File: src/rtl/word_byte_unpacker_pkg.sv
// Shared types, constants and keep helpers for the word-to-byte unpacker.
package word_byte_unpacker_pkg;

  localparam int unsigned ByteW     = 8;
  localparam int unsigned WordW     = 32;
  localparam int unsigned NB        = WordW / ByteW;
  localparam int unsigned HDR_BYTES = 44426;

  typedef enum logic [0:0] {
    StEmpty,
    StDrain
  } state_e;

  // Legal keep is a non-empty run of ones starting at bit 0 (2^k-1).
  function automatic logic keep_legal(logic [NB-1:0] keep);
    logic [NB-1:0] keep_p1;
    keep_p1 = keep + 1'b1;
    return (keep != '0) && ((keep & keep_p1) == '0);
  endfunction

  // Number of enabled bytes in a word.
  function automatic int unsigned keep_count(logic [NB-1:0] keep);
    int unsigned n;
    n = 0;
    for (int i = 0; i < int'(NB); i++) begin
      if (keep[i]) n++;
    end
    return n;
  endfunction

endpackage

File: src/rtl/word_byte_unpacker_if.sv
// Word-in / byte-out stream bundle. The unpacker uses the slave view; the
// host/distributor environment uses the master view.
interface word_byte_unpacker_if #(
  parameter int unsigned WD = word_byte_unpacker_pkg::ByteW,
  parameter int unsigned WW = word_byte_unpacker_pkg::WordW
);
  localparam int unsigned NB = WW / WD;

  logic [WW-1:0] s_data;
  logic [NB-1:0] s_keep;
  logic          s_valid;
  logic          s_ready;
  logic [WD-1:0] m_data;
  logic          m_valid;
  logic          m_ready;

  modport slave (
    input  s_data, s_keep, s_valid, m_ready,
    output s_ready, m_data, m_valid
  );

  modport master (
    output s_data, s_keep, s_valid, m_ready,
    input  s_ready, m_data, m_valid
  );

endinterface

File: src/rtl/byte_counter_sat.sv
// Saturating event counter with a sticky, registered threshold flag and sync clear.
module byte_counter_sat #(
  parameter int unsigned CW     = 19,
  parameter int unsigned THRESH = 44426
) (
  input  logic          clk,
  input  logic          rstn,
  input  logic          clr,
  input  logic          inc,
  output logic [CW-1:0] cnt,
  output logic          flag
);

  logic [CW-1:0] cnt_q, cnt_d;
  logic          flag_q, flag_d;

  // Next count and flag; clear takes priority over an increment.
  always_comb begin
    cnt_d  = cnt_q;
    flag_d = flag_q;
    if (clr) begin
      cnt_d  = '0;
      flag_d = 1'b0;
    end else begin
      if (inc && (cnt_q != '1)) cnt_d = cnt_q + 1'b1;
      if (cnt_q >= CW'(THRESH)) flag_d = 1'b1;
    end
  end

  // Counter and flag registers.
  always_ff @(posedge clk or negedge rstn) begin
    if (!rstn) begin
      cnt_q  <= '0;
      flag_q <= 1'b0;
    end else begin
      cnt_q  <= cnt_d;
      flag_q <= flag_d;
    end
  end

  assign cnt  = cnt_q;
  assign flag = flag_q;

endmodule

File: src/rtl/word_byte_unpacker.sv
// Serialises WW-bit words into WD-bit bytes, LSB byte first, and tracks bytes emitted.
module word_byte_unpacker #(
  parameter int unsigned WD        = word_byte_unpacker_pkg::ByteW,
  parameter int unsigned WW        = word_byte_unpacker_pkg::WordW,
  parameter int unsigned CW        = 19,
  parameter int unsigned HDR_BYTES = word_byte_unpacker_pkg::HDR_BYTES
) (
  input  logic                      clk,
  input  logic                      rstn,
  word_byte_unpacker_if.slave       bus,
  input  logic                      clr,
  output logic [CW-1:0]             byte_cnt,
  output logic                      hdr_done,
  output logic                      keep_err
);
  import word_byte_unpacker_pkg::*;

  localparam int unsigned IdxW = (NB > 1) ? $clog2(NB) : 1;

  state_e          state_q, state_d;
  logic [WW-1:0]   hold_q, hold_d;
  logic [IdxW-1:0] idx_q, idx_d;
  logic [IdxW-1:0] last_q, last_d;
  logic            keep_err_q;
  logic            at_last;
  logic            s_xfer, m_xfer, word_ok;
  logic [WD-1:0]   byte_sel;

  assign s_xfer  = bus.s_valid && bus.s_ready;
  assign m_xfer  = bus.m_valid && bus.m_ready;
  assign word_ok = keep_legal(bus.s_keep);

  // State and datapath registers; reset discards any partially drained word.
  always_ff @(posedge clk or negedge rstn) begin
    if (!rstn) begin
      state_q <= StEmpty;
      hold_q  <= '0;
      idx_q   <= '0;
      last_q  <= '0;
    end else begin
      state_q <= state_d;
      hold_q  <= hold_d;
      idx_q   <= idx_d;
      last_q  <= last_d;
    end
  end

  // Next state: load legal words, step through bytes, reload on the last byte.
  always_comb begin
    state_d = state_q;
    hold_d  = hold_q;
    idx_d   = idx_q;
    last_d  = last_q;
    unique case (state_q)
      StEmpty: begin
        if (s_xfer && word_ok) begin
          state_d = StDrain;
          hold_d  = bus.s_data;
          idx_d   = '0;
          last_d  = IdxW'(keep_count(bus.s_keep) - 1);
        end
      end
      StDrain: begin
        if (m_xfer) begin
          if (at_last) begin
            // Illegal words are swallowed here and leave the block empty.
            if (s_xfer && word_ok) begin
              hold_d = bus.s_data;
              idx_d  = '0;
              last_d = IdxW'(keep_count(bus.s_keep) - 1);
            end else begin
              state_d = StEmpty;
            end
          end else begin
            idx_d = idx_q + 1'b1;
          end
        end
      end
      default: state_d = StEmpty;
    endcase
  end

  // Outputs: byte mux, valid, and ready (open on the last-byte transfer for no bubble).
  always_comb begin
    byte_sel = '0;
    for (int i = 0; i < int'(NB); i++) begin
      if (idx_q == IdxW'(i)) byte_sel = hold_q[i*WD +: WD];
    end
    at_last     = (state_q == StDrain) && (idx_q == last_q);
    bus.m_valid = (state_q == StDrain);
    bus.m_data  = bus.m_valid ? byte_sel : '0;
    bus.s_ready = rstn && ((state_q == StEmpty) || (at_last && bus.m_ready));
  end

  // Sticky illegal-keep flag.
  always_ff @(posedge clk or negedge rstn) begin
    if (!rstn) begin
      keep_err_q <= 1'b0;
    end else if (clr) begin
      keep_err_q <= 1'b0;
    end else if (s_xfer && !word_ok) begin
      keep_err_q <= 1'b1;
    end
  end

  assign keep_err = keep_err_q;

  byte_counter_sat #(
    .CW     (CW),
    .THRESH (HDR_BYTES)
  ) u_byte_cnt (
    .clk  (clk),
    .rstn (rstn),
    .clr  (clr),
    .inc  (m_xfer),
    .cnt  (byte_cnt),
    .flag (hdr_done)
  );

endmodule

File: src/flat_wrapper.sv
// flat-port wrapper written by rule: the top's interface ports become plain ports
module word_byte_unpacker_flat import word_byte_unpacker_pkg::*;
#(
  parameter int unsigned WD        = word_byte_unpacker_pkg::ByteW,
  parameter int unsigned WW        = word_byte_unpacker_pkg::WordW,
  parameter int unsigned CW        = 19,
  parameter int unsigned HDR_BYTES = word_byte_unpacker_pkg::HDR_BYTES
)
  (clk, rstn, clr, byte_cnt, hdr_done, keep_err, bus_s_data, bus_s_keep, bus_s_valid, bus_m_ready, bus_s_ready, bus_m_data, bus_m_valid);
  word_byte_unpacker_if #(.WD(WD), .WW(WW)) bus_i ();
  input  logic clk;
  input  logic rstn;
  input  logic clr;
  output logic [CW-1:0] byte_cnt;
  output logic hdr_done;
  output logic keep_err;
  input wire logic [$bits(bus_i.s_data)-1:0] bus_s_data;
  input wire logic [$bits(bus_i.s_keep)-1:0] bus_s_keep;
  input wire logic [$bits(bus_i.s_valid)-1:0] bus_s_valid;
  input wire logic [$bits(bus_i.m_ready)-1:0] bus_m_ready;
  output wire logic [$bits(bus_i.s_ready)-1:0] bus_s_ready;
  output wire logic [$bits(bus_i.m_data)-1:0] bus_m_data;
  output wire logic [$bits(bus_i.m_valid)-1:0] bus_m_valid;
  assign bus_i.s_data = bus_s_data;
  assign bus_i.s_keep = bus_s_keep;
  assign bus_i.s_valid = bus_s_valid;
  assign bus_i.m_ready = bus_m_ready;
  assign bus_s_ready = bus_i.s_ready;
  assign bus_m_data = bus_i.m_data;
  assign bus_m_valid = bus_i.m_valid;
  word_byte_unpacker #(.WD(WD), .WW(WW), .CW(CW), .HDR_BYTES(HDR_BYTES)) u_core (.clk(clk), .rstn(rstn), .bus(bus_i), .clr(clr), .byte_cnt(byte_cnt), .hdr_done(hdr_done), .keep_err(keep_err));
endmodule
File: config.mk
export PLATFORM = ihp-sg13g2
export DESIGN_NAME = word_byte_unpacker_flat
export DESIGN_NICKNAME = d
export VERILOG_FILES = /design/src/rtl/word_byte_unpacker_pkg.sv /design/src/rtl/word_byte_unpacker_if.sv /design/src/rtl/byte_counter_sat.sv /design/src/rtl/word_byte_unpacker.sv /design/src/flat_wrapper.sv
export SDC_FILE = /design/constraint.sdc
export NUM_CORES = 1
export LEC_CHECK = 0
export ABC_AREA = 1
export BUFFER_PORTS_ARGS = -buffer_cell sg13g2_buf_2
export CAP_MARGIN = 20
export CORE_ASPECT_RATIO = 2
export CORE_MARGIN = 20
export CORE_UTILIZATION = 47
export CTS_CLUSTER_SIZE = 8
export DETAILED_ROUTE_END_ITERATION = 12
export PLACE_DENSITY = 0.7
export SYNTH_ARGS = -nofsm -noshare
export SYNTH_HDL_FRONTEND = slang
export SYNTH_SLANG_ARGS = --single-unit
File: constraint.sdc
create_clock -name clk -period 2.6 [get_ports clk]
set_input_delay 0 -clock clk [delete_from_list [all_inputs] [get_ports clk]]
set_output_delay 0 -clock clk [all_outputs]
set_load 0.01 [all_outputs]
Yosys cells after proc, flatten, opt, wreduce, memory -nomap -nowiden
Index checks and enable logic that the tools add are counted.
{"block": "op_classes", "muxes": 58, "bitwise_logic": 2, "reduce_logical": 19, "magnitude_cmp": 1, "n_addsub": 11, "n_eq_ne": 9}
{"operator": "$mux W32", "count": 3}
{"operator": "$mux W2", "count": 36}
{"operator": "$pmux W32 S2", "count": 1}
{"operator": "$mux W8", "count": 5}
{"operator": "$mux W19", "count": 2}
{"operator": "$add A19 B1 Y19 const B", "count": 1}
{"operator": "$ge A19 B16 Y1 const B", "count": 1}
{"operator": "$ne A19 B19 Y1 const B", "count": 1}
{"operator": "$add A2 B1 Y2 const B", "count": 7}
{"operator": "$logic_and A1 B1 Y1", "count": 9}
{"operator": "$mux W1", "count": 8}
{"operator": "$pmux W2 S2", "count": 2}
{"operator": "$ne A2 B2 Y1 const B", "count": 3}
{"operator": "$reduce_bool A2 Y1", "count": 3}
{"operator": "$add A4 B1 Y4 const B", "count": 1}
{"operator": "$and A4 B4 Y4", "count": 1}
{"operator": "$eq A2 B2 Y1 const B", "count": 2}
{"operator": "$logic_not A4 Y1", "count": 1}
{"operator": "$reduce_and A4 Y1", "count": 1}
{"operator": "$reduce_bool A4 Y1", "count": 1}
{"operator": "$sub A2 B1 Y2 const B", "count": 2}
{"operator": "$eq A2 B1 Y1 const B", "count": 1}
{"operator": "$eq A2 B2 Y1", "count": 1}
{"operator": "$logic_not A2 Y1", "count": 1}
{"operator": "6 further kinds", "count": 6}
{"block": "word_totals", "word_cells": 107, "output_inout_bits": 31, "reg_bits": 58}

Logic depth before layout (Yosys ltp)
Gate-level depths: netlist of the first run.
{"block": "depth", "word_depth": 34, "depth_mapped": 12, "depth_no_buf": 11}

Modules after synthesis
A second synthesis of the first run with hierarchy kept.
{"block": "hier_totals", "cells_unflattened": 384, "hier_area_um2": 5599.2}
{"mod": "word_byte_unpacker", "instances": 1, "cells_each": 225, "area_per_inst_um2": 3429.2}
{"mod": "byte_counter_sat", "instances": 1, "cells_each": 159, "area_per_inst_um2": 2170.0}

Worst setup path before layout of the first run
No wires, ideal clock.
{"block": "synth_path", "kind": "reg2reg", "from": "register u_core.u_byte_cnt.cnt_q[0] (netlist: u_core.u_byte_cnt.cnt[0])", "to": "register u_core.u_byte_cnt.cnt_q[4] (netlist: u_core.u_byte_cnt.cnt[4])", "path_slack_ns": 0.787, "t_arrival_ns": 1.693, "setup_ns": 0.120, "path_buffers": 2, "path_stages_with_launch": 13, "path_cell_list": "dfrbpq_1 -> nand2_2 -> nor3_2 -> nand4_1 -> nor3_2 -> nand4_1 -> nor3_2 -> nand4_1 -> buf_4 -> nand2_2 -> buf_8 -> nand3_1 -> nand2_1"}
{"block": "synth_via", "elab_chain_len": 3}
{"element": "from (decl)", "line": "byte_counter_sat.sv:14", "text": "logic [CW-1:0] cnt_q, cnt_d;"}
{"element": "from (signal assigned)", "line": "byte_counter_sat.sv:36", "text": "cnt_q <= cnt_d;"}
{"element": "$add A19 B1 Y19 or $ne A19 B19 Y1 (tied branches)", "line": "byte_counter_sat.sv:25", "text": "if (inc && (cnt_q != '1)) cnt_d = cnt_q + 1'b1;"}
{"element": "$mux W19 or $logic_and A1 B1 Y1 (tied branches)", "line": "byte_counter_sat.sv:25"}
{"element": "$mux W19 or $reduce_bool A2 Y1 (tied branches)"}
Parallel ways exist; a longest one is shown, timed or not. The select of a mux whose other input is x is not followed.
A chain may end at the register's enable or synchronous reset.

Final worst setup path of the first run
{"block": "layout_path", "from": "register u_core.u_byte_cnt.cnt_q[1] (netlist: u_core.u_byte_cnt.cnt[1])", "to": "register u_core.u_byte_cnt.cnt_q[5] (netlist: u_core.u_byte_cnt.cnt[5])"}
The elaborated chain is that of the path after synthesis.

==> impl_metrics.csv, run 1 <==
group,metric,value,unit
place,dp_hpwl,8.69,mm
clocking,cts_root_buffer,"buf_8",
routing,routed_via_density,5.88,
power_and_ir_drop,vdd.ir_drop.worst,0.00817,V
min_path,hold_path_class,"in -> reg",
clocking,cts_sinks,58,
timing,finalSetupViolCount,0,
timing,tightest_slew,0.376,ns
place,dpl_cell_area,6110,um2
power_and_ir_drop,switching_share,21.0,%
power_and_ir_drop,power.internal,2.85,mW
floorplan,core_area,11100,um2
clocking,cts_buffers,17,
setup_path,critPathLaunchType,"register",
routing,dr.first_iter.drc_count,152,
floorplan,taps,0,
floorplan,chipHeight,191,um
timing,drv_fanout,1,
power_and_ir_drop,p_leak,288,nW
grt,track_usage,7.86,%
logic_synthesis,yosysSeqAreaShare,53.0,%
clocking,clk_latency,0.29,ns
clocking,path_clk_slew,0.03,ns
timing,fmax,431,MHz
cells_and_area,finalInstanceArea,7510,um2
grt,grt_max_degree,17,
run,max_cap_violations,0,
cells_and_area,final_common_cell,"buf_2",
cells_and_area,drive_gt1_share,20.4,%
floorplan,die_x,116,um
logic_synthesis,synth_cell_types,24,
cells_and_area,fin_util,67.6,%
timing,slew_headroom,85.0,%
timing,grt_setup_unrepaired,"no",
floorplan,dieArea,22100,um2
routing,ant_nets,0,
setup_path,end_kind,"register",
clocking,ctsHtreeMaxLevel,4,
logic_synthesis,ys_ff_latch,58,
routing,drt_wl_total,11.9,mm
timing,fin_worst_skew,0.00389,ns
power_and_ir_drop,power.switching,0.758,mW
power_and_ir_drop,power_frac_seq,46.7,%
power_and_ir_drop,p_clk_share,34.7,%
logic_synthesis,syn-num-nets,363,
logic_synthesis,synthCells,322,
power_and_ir_drop,powerDensity,480,nW/um2
setup_path,worst-path-max-fanout,8,
place,preCtsSetupSlack,0.346,ns
grt,gr-total-overflow,0,
setup_path,cp.arrival,2.49,ns
setup_path,cp.required,2.77,ns
cells_and_area,syn_to_final_growth,40.0,%
floorplan,start_util,48.3,%
logic_synthesis,syn_area_per_cell,16.7,um2
routing,vias,2770,
floorplan,row_count,39,
timing,whs,0.0592,ns
grt,grt_pass1_vias,2682,
clocking,clock_path_buffers,2,
grt,antenna_found_initial,0,
status,violations,"max-fanout violations",
grt,grt_pass1_wl,18.5,mm
power_and_ir_drop,power.share.combinational,18.5,%
cells_and_area,final_cell_mix,"buf_2, dfrbpq_1, nand2_1, inv_1, dlygate4sd3_1",
place,io_buffers,71,
cells_and_area,fill_cells,528,
logic_synthesis,yosysWarnings,1,
logic_synthesis,syn_area,5370,um2
timing,hold_viol_final,0,
timing,post-route-min-period,2.32,ns
floorplan,pin_count,72,
cells_and_area,diodes,0,
timing,finalSetupTns,0,ns
clocking,cts_tree,"built",
routing,firstDrtPassIters,4,
timing,worst_slack,0.278,ns
setup_path,worstSetupPathType,"reg -> reg",
routing,post_drt_wl_per_cell,25.2,um
cells_and_area,final_nets,508,
place,place_congestion,0.545,
timing,period_share,89.3,%
status,status,"complete, but fails checks",
routing,drc,0,
timing,drv_slew,0,
## worst paths after layout
kind | to | start | slack, ns | cells past startpoint
worst max-delay path | u_core.u_byte_cnt.cnt[5] | u_core.u_byte_cnt.cnt[1] | 0.28 | 13
worst max register to register | u_core.u_byte_cnt.cnt[5] | u_core.u_byte_cnt.cnt[1] | 0.28 | 13
worst min register to register | u_core.hold_q[19] | u_core.hold_q[19] | 0.29 | 2
min in group asynchronous | u_core.hold_q[27] | rstn | 0.31 | 2
max in group asynchronous | u_core.hold_q[1] | rstn | 1.54 | 5
worst min-delay path | u_core.last_q[0] | bus_s_keep[0] | 0.06 | 5
## power by group through the flow
stage | Clock [mW] | Sequential (mW) | Combinational, mW
global placement | 0 | 1.69 | 0.603
detailed placement | 0 | 1.70 | 0.615
finish | 1.25 | 1.69 | 0.668
floorplan | 0 | 1.66 | 0.406
CTS | 1.27 | 1.69 | 0.665
global route | 1.31 | 1.71 | 0.740
## cells in the mapped netlist (all sizes together)
cell type,n,share of area (%)
inv,33,3.3
nor4,1,0.20
a221oi,8,2.2
o21ai,14,2.4
nand2,50,7.0
nand4,14,2.8
nor3,9,1.9
a21o,2,0.47
nor2,29,3.9
nor2b,1,0.17
dfrbpq,58,53
nand3,18,3.0
a21oi,28,4.7
xnor2,6,1.6
and2,3,0.51
nand2b,5,0.85
buf,14,2.4
xor2,5,1.4
mux2,24,8.1
## metrics by stage
step | cells | power, mW
final | 471 | 3.61
after detailed placement | 410 | 2.31
after global routing | 471 | 3.76
after floorplan | 322 | 2.07
after global placement | 410 | 2.30
after CTS | 471 | 3.62
## flip-flops by register name, summed over array words and instances (netlist names)
signal / flops
u_core.keep_err: 1
u_core.idx_q: 2
u_core.hold_q: 32
u_core.bus.m_valid: 1
u_core.last_q: 2
u_core.u_byte_cnt.cnt: 19
u_core.u_byte_cnt.flag: 1
## final cells by class
type,instances,area [um2],area share [%]
Clock buffer,17,749,9.98
Clock inverter,6,32.7,0.435
Inverter,33,180,2.39
Multi-Input combinational cell,217,2210,29.5
Sequential cell,58,2840,37.8
Timing Repair Buffer,140,1490,19.9
## what timing repair did
item	in CTS	in global routing
hold buffers	38	0
hold endpoints to repair	43	0
setup buffers	0	0
gates resized for setup	0	0
## critical path: stages (launching register included)
cell	delay, ns
dfrbpq_1	0.24
nand2_2	0.10
nor3_2	0.16
nand4_1	0.33
nor3_2	0.21
nand4_1	0.19
nor3_2	0.18
nand4_1	0.19
buf_2	0.17
buf_1	0.12
buf_1	0.12
nand2_1	0.07
nand2_1	0.05
a21oi_1	0.06
## cells by family (layout without fill, tap and decap cells)
| group | after synthesis | count (layout) | synth area share, % |
|---|---|---|---|
| flip-flops | 58 | 58 | 53.0 |
| AO/OA/AOI/OAI | 52 | 52 | 9.74 |
| XOR/XNOR | 11 | 11 | 2.98 |
| multiplexers | 24 | 24 | 8.12 |
| AND/OR/NAND/NOR | 130 | 130 | 20.4 |
| buffers and inverters | 47 | 196 | 5.78 |
## layer usage
metal | global-route usage [%] | vias up | wire length [um]
Metal4 | 0.461 | 0 | 683
Metal5 | 0 | - | 0
Metal3 | 9.92 | 118 | 4490
Metal2 | 23.1 | 1219 | 6690
Metal1 | - | 1433 | -
Note: power is estimated with default switching activity, not from simulation.
==> run 2, diff against run 1 <==
--- a/config.mk
+++ b/config.mk
@@ -10,10 +10,10 @@
 export CAP_MARGIN = 20
 export CORE_ASPECT_RATIO = 2
 export CORE_MARGIN = 20
-export CORE_UTILIZATION = 47
+export CORE_UTILIZATION = 59
 export CTS_CLUSTER_SIZE = 8
 export DETAILED_ROUTE_END_ITERATION = 12
-export PLACE_DENSITY = 0.7
+export PLACE_DENSITY = 0.85
 export SYNTH_ARGS = -nofsm -noshare
 export SYNTH_HDL_FRONTEND = slang
 export SYNTH_SLANG_ARGS = --single-unit
==> run 2 against run 1 <==
- final cell count decreased by 0.21%
- combinational power increased by 4.6%
- flip-flop and latch count unchanged
- final area decreased by 5.0%
- first-iteration DRC count increased by 50%
- clock power decreased by 41%
- the run still ends with max-fanout violations unresolved
- clock-buffer cell count unchanged
- largest cell class unchanged
- routed wire length increased by 19%
- setup slack improved by 0.0069 ns
- critical path depth decreased by 1
==> impl_metrics.csv, run 2 (same netlist as run 1, synthesis figures left out) <==
group,metric,value,unit
cells_and_area,final_common_cell,"buf_2",
timing,grt_setup_unrepaired,"no",
setup_path,cp.arrival,2.51,ns
timing,drv_slew,0,
min_path,hold-path-cell-count,5,
status,status,"complete, but fails checks",
timing,drv_fanout,1,
clocking,ctsHtreeMaxLevel,4,
timing,whs,0.0745,ns
cells_and_area,final_cell_mix,"buf_2, dfrbpq_1, nand2_1, inv_1, dlygate4sd3_1",
clocking,cts_tree,"built",
floorplan,taps,0,
clocking,cts_buffers,17,
cells_and_area,regMostFlops,"u_core.hold_q",
grt,grt_max_degree,17,
timing,fin_worst_skew,0.00441,ns
setup_path,worstPathCellList,"nand2_2, nor3_2, nand4_1, nor3_2, nand4_1, nor3_2, nand4_1, buf_1, buf_1, nand2_1, nand2_1, a21oi_1",
floorplan,die_x,107,um
routing,drc,0,
min_path,hold_path_class,"in -> reg",
timing,hold_viol_final,0,
setup_path,end_kind,"register",
place,place_congestion,0.549,
clocking,post-cts-setup-buffers,0,
setup_path,worstSetupPathType,"reg -> reg",
grt,gr-total-overflow,0,
routing,post_drt_wl_per_cell,30.1,um
clocking,cts_sinks,58,
timing,post-route-min-period,2.31,ns
routing,drt_wl_total,14.1,mm
grt,grt_pass1_wl,21.5,mm
floorplan,chipHeight,175,um
timing,period_share,89.0,%
timing,tightest_slew,0.371,ns
floorplan,start_util,62.1,%
power_and_ir_drop,p_leak,161,nW
timing,finalSetupViolCount,0,
place,io_buffers,71,
power_and_ir_drop,powerDensity,442,nW/um2
cells_and_area,syn_to_final_growth,32.9,%
power_and_ir_drop,vdd.ir_drop.worst,0.00470,V
run,max_cap_violations,0,
floorplan,dieArea,18800,um2
floorplan,row_count,34,
clocking,cts_root_buffer,"buf_4",
routing,dr.first_iter.drc_count,228,
routing,vias,3032,
grt,grt_pass1_vias,2869,
setup_path,cp.required,2.79,ns
clocking,clock_path_buffers,2,
cells_and_area,drive_gt1_share,20.0,%
setup_path,worst-path-max-fanout,7,
routing,routed_via_density,6.45,
floorplan,pin_count,72,
floorplan,core_area,8640,um2
timing,slew_headroom,85.2,%
cells_and_area,largest_reg_flops,32,
timing,fmax,432,MHz
setup_path,critPathLaunchType,"register",
setup_path,slowest_delay,0.31,ns
status,violations,"max-fanout violations",
clocking,clk_latency,0.32,ns
grt,track_usage,10.9,%
setup_path,critPathSlowestCell,"nand4_1",
setup_path,r2r_cells,12,
cells_and_area,diodes,0,
routing,ant_nets,0,
cells_and_area,final_nets,507,
routing,firstDrtPassIters,4,
timing,finalSetupTns,0,ns
place,dp_hpwl,9.04,mm
clocking,path_clk_slew,0.03,ns
grt,antenna_found_initial,0,
-- run 2: power breakdown --
part / switching, mW / internal (mW)
clock: 0.269 / 0.469
combinational: 0.378 / 0.321
sequential: 0.133 / 1.59
total: 0.780 / 2.38
-- run 2: final cells by class --
class | count | area, um2
Fill cell | 295 | 1500
Clock buffer | 17 | 392
Timing Repair Buffer | 139 | 1470
Sequential cell | 58 | 2840
Inverter | 33 | 180
Clock inverter | 6 | 32.7
Multi-Input combinational cell | 217 | 2210
-- run 2: final timing paths --
check,startpoint,to,slack [ns]
min in group asynchronous,rstn,u_core.hold_q[21],0.29
hold / removal,bus_s_keep[0],u_core.last_q[0],0.07
hold reg to reg,u_core.last_q[1],u_core.last_q[1],0.31
setup / recovery,u_core.u_byte_cnt.cnt[0],u_core.u_byte_cnt.cnt[5],0.29
setup reg to reg,u_core.u_byte_cnt.cnt[0],u_core.u_byte_cnt.cnt[5],0.29
max in group asynchronous,rstn,u_core.u_byte_cnt.cnt[12],1.52
-- run 2: repair_timing --
action / in CTS / in global routing
hold endpoints to repair: 41 / 0
hold buffers: 37 / 0
gates resized for setup: 0 / 0
-- run 2: through the flow --
stage / power [mW] / area, um2 / utilization (%) / cells / setup slack [ns]
6_report: 3.16 / 7130 / 82.6 / 470 / 0.285
5_1_grt: 3.28 / 7130 / 82.6 / 470 / 0.129
4_1_cts: 3.08 / 7130 / 82.6 / 470 / 0.349
3_3_place_gp: 2.29 / 6100 / 70.7 / 410 / 0.534
3_5_place_dp: 2.33 / 6100 / 70.7 / 410 / 0.370
2_1_floorplan: 2.07 / 5370 / - / 322 / 0.787
-- run 2: worst max-delay path: cells and delay by family (launching register included) --
family                 cells  cell delay [ns]
AOI/OAI and AO/OA          1             0.08
buffers and inverters      2             0.32
and+or+nand+nor            9             1.52
DFF                        1             0.24
-- run 2: metal layers --
| metal | up-vias | global-route usage [%] | wire [um] |
|---|---|---|---|
| Metal1 | 1436 | - | - |
| Metal2 | 1385 | 32.0 | 7940 |
| Metal3 | 209 | 11.9 | 4570 |
| Metal4 | 2 | 1.97 | 1610 |
| Metal5 | - | 0 | 22 |
==> run 3, diff against run 2 <==
--- a/config.mk
+++ b/config.mk
@@ -13,7 +13,7 @@
 export CORE_UTILIZATION = 59
 export CTS_CLUSTER_SIZE = 8
 export DETAILED_ROUTE_END_ITERATION = 12
-export PLACE_DENSITY = 0.85
+export PLACE_DENSITY = 0.87
 export SYNTH_ARGS = -nofsm -noshare
 export SYNTH_HDL_FRONTEND = slang
 export SYNTH_SLANG_ARGS = --single-unit
==> run 3 against run 2 <==
- the run still ends with max-fanout violations unresolved
- final area fell by 0.10%
- via count is 3.9% higher
- combinational power increased by 5.2%
- core utilization fell by 0.084 points
- largest cell class unchanged
- sequential share of layout area about the same
- routed wire length rose by 2.9%
- final cell count decreased by 0.21%
- critical path depth stayed put
- largest power group unchanged
==> impl_metrics.csv, run 3 (same netlist as run 1, synthesis figures left out) <==
group,metric,value,unit
status,status,"complete, but fails checks",
status,violations,"max-fanout violations",
clocking,post-cts-setup-buffers,0,
clocking,clk_latency,0.33,ns
place,io_buffers,71,
setup_path,worstSetupPathType,"reg -> reg",
clocking,path_clk_slew,0.03,ns
routing,firstDrtPassIters,5,
min_path,whs_endpoint,"u_core.last_q[1]",
timing,finalSetupTns,0,ns
cells_and_area,final_common_cell,"buf_2",
setup_path,r2r-start,"u_core.u_byte_cnt.cnt[0]",
setup_path,worst-path-max-fanout,8,
clocking,cts_root_buffer,"buf_4",
floorplan,chipHeight,175,um
timing,finalSetupViolCount,0,
min_path,hold-path-cell-count,5,
min_path,min_from,"bus_s_keep[0]",
timing,tightest_slew,0.423,ns
cells_and_area,fin_util,82.5,%
timing,fin_worst_skew,0.00475,ns
routing,vias,3151,
setup_path,worst-path-buf-inv,2,
routing,post_drt_wl_per_cell,31.0,um
timing,grt_setup_unrepaired,"no",
clocking,clock_path_buffers,2,
floorplan,core_area,8640,um2
place,dp_hpwl,9.17,mm
cells_and_area,fill_cells,312,
power_and_ir_drop,power.share.combinational,23.0,%
setup_path,critPathLaunchType,"register",
floorplan,start_util,62.1,%
floorplan,dieArea,18800,um2
grt,antenna_found_initial,0,
power_and_ir_drop,p_leak,157,nW
place,place_congestion,0.552,
power_and_ir_drop,vdd.ir_drop.worst,0.00565,V
timing,post-route-min-period,2.34,ns
timing,drv_slew,0,
grt,grt_max_degree,17,
setup_path,slowest_delay,0.30,ns
min_path,hold_path_class,"in -> reg",
cells_and_area,ff_latch_area,2840,um2
timing,slew_headroom,83.1,%
setup_path,r2r_cells,12,
cells_and_area,diodes,0,
floorplan,row_count,34,
routing,drt_wl_total,14.6,mm
grt,gr-total-overflow,0,
power_and_ir_drop,power.internal,2.39,mW
routing,drc,0,
power_and_ir_drop,power.switching,0.802,mW
setup_path,cpLargestDelayFamily,"simple AND/OR/NAND/NOR gates",
floorplan,die_x,107,um
power_and_ir_drop,p_clk_share,23.2,%
setup_path,worstPathCellList,"nand2_2, nor3_2, nand4_1, nor3_2, nand4_1, nor3_2, nand4_1, buf_1, buf_1, nand2_1, nand2_1, a21oi_1",
clocking,ctsHtreeMaxLevel,4,
timing,hold_viol_final,0,
power_and_ir_drop,power_frac_seq,53.8,%
power_and_ir_drop,switching_share,25.1,%
clocking,cts_sinks,58,
routing,dr.first_iter.drc_count,265,
cells_and_area,drive_gt1_share,20.0,%
timing,fmax,427,MHz
cells_and_area,regMostFlops,"u_core.hold_q",
power_and_ir_drop,power,3.19,mW
setup_path,rrSetupSlack,0.26,ns
power_and_ir_drop,powerDensity,448,nW/um2
timing,period_share,90.0,%
clocking,cts_tree,"built",
cells_and_area,final_cell_mix,"buf_2, dfrbpq_1, nand2_1, inv_1, dlygate4sd3_1",
cells_and_area,final_nets,506,
grt,grt_pass1_vias,2926,
run,max_cap_violations,0,
cells_and_area,multi_input_area,2210,um2
clocking,cts_buffers,17,
cells_and_area,largest_reg_flops,32,
setup_path,r2r_end,"u_core.u_byte_cnt.cnt[5]",
grt,grt_pass1_wl,22.2,mm
routing,routed_via_density,6.72,
floorplan,pin_count,72,
setup_path,cp.required,2.80,ns
routing,ant_nets,0,
grt,track_usage,11.4,%
setup_path,cp.arrival,2.54,ns
timing,drv_fanout,1,
setup_path,critPathSlowestCell,"nand4_1",
cells_and_area,syn_to_final_growth,32.8,%
floorplan,taps,0,
setup_path,end_kind,"register",
## run 3: power by group through the flow
stage | logic, mW | clock network, mW | registers, mW
global route | 0.795 | 0.790 | 1.74
detailed placement | 0.618 | 0 | 1.70
finish | 0.735 | 0.739 | 1.72
floorplan | 0.406 | 0 | 1.66
global placement | 0.595 | 0 | 1.69
CTS | 0.683 | 0.734 | 1.70
## run 3: metal layers
layer / track usage (%) / up-vias / wire, um
Metal3: 12.2 / 240 / 4720
Metal1: - / 1436 / -
Metal4: 1.67 / 0 / 1960
Metal2: 34.0 / 1475 / 7870
Metal5: 0 / - / 0
## run 3: final cells by class
type / instances / share of cell area (%)
clock inverter: 6 / 0.458
inverter: 33 / 2.52
timing repair buffer: 138 / 20.6
clock buffer: 17 / 5.50
sequential: 58 / 39.9
multi-input combinational: 217 / 31.1
## run 3: what timing repair did
action | CTS | global route
gates resized for setup | 0 | 0
endpoints found under the hold margin | 42 | 0
hold buffers | 37 | 0
## run 3: per-stage QoR
step           cells  setup slack (ns)  cell area, um2  hold WS [ns]
2_1_floorplan    322             0.787            5370        0.0819
3_3_place_gp     409             0.561            6100         0.176
3_5_place_dp     409             0.394            6100         0.179
4_1_cts          469             0.310            7130       0.00894
5_1_grt          469            0.0381            7130        0.0582
6_report         469             0.260            7130        0.0643
## run 3: worst max path at each step
stage                                   from  depth (start not counted)                  endpoint
finish              u_core.u_byte_cnt.cnt[0]                         12  u_core.u_byte_cnt.cnt[5]
floorplan           u_core.u_byte_cnt.cnt[0]                         12  u_core.u_byte_cnt.cnt[4]
detailed placement  u_core.u_byte_cnt.cnt[0]                         12  u_core.u_byte_cnt.cnt[5]
global route        u_core.u_byte_cnt.cnt[2]                         12  u_core.u_byte_cnt.cnt[5]
CTS                 u_core.u_byte_cnt.cnt[0]                         12  u_core.u_byte_cnt.cnt[5]
global placement    u_core.u_byte_cnt.cnt[0]                         12  u_core.u_byte_cnt.cnt[5]
## run 3: worst register-to-register path: stages (launching register included)
cell and delay (ns):
dfrbpq_1 0.24, nand2_2 0.11, nor3_2 0.15, nand4_1 0.30, nor3_2 0.22, nand4_1 0.22
nor3_2 0.22, nand4_1 0.23, buf_1 0.17, buf_1 0.16, nand2_1 0.08, nand2_1 0.06
a21oi_1 0.07
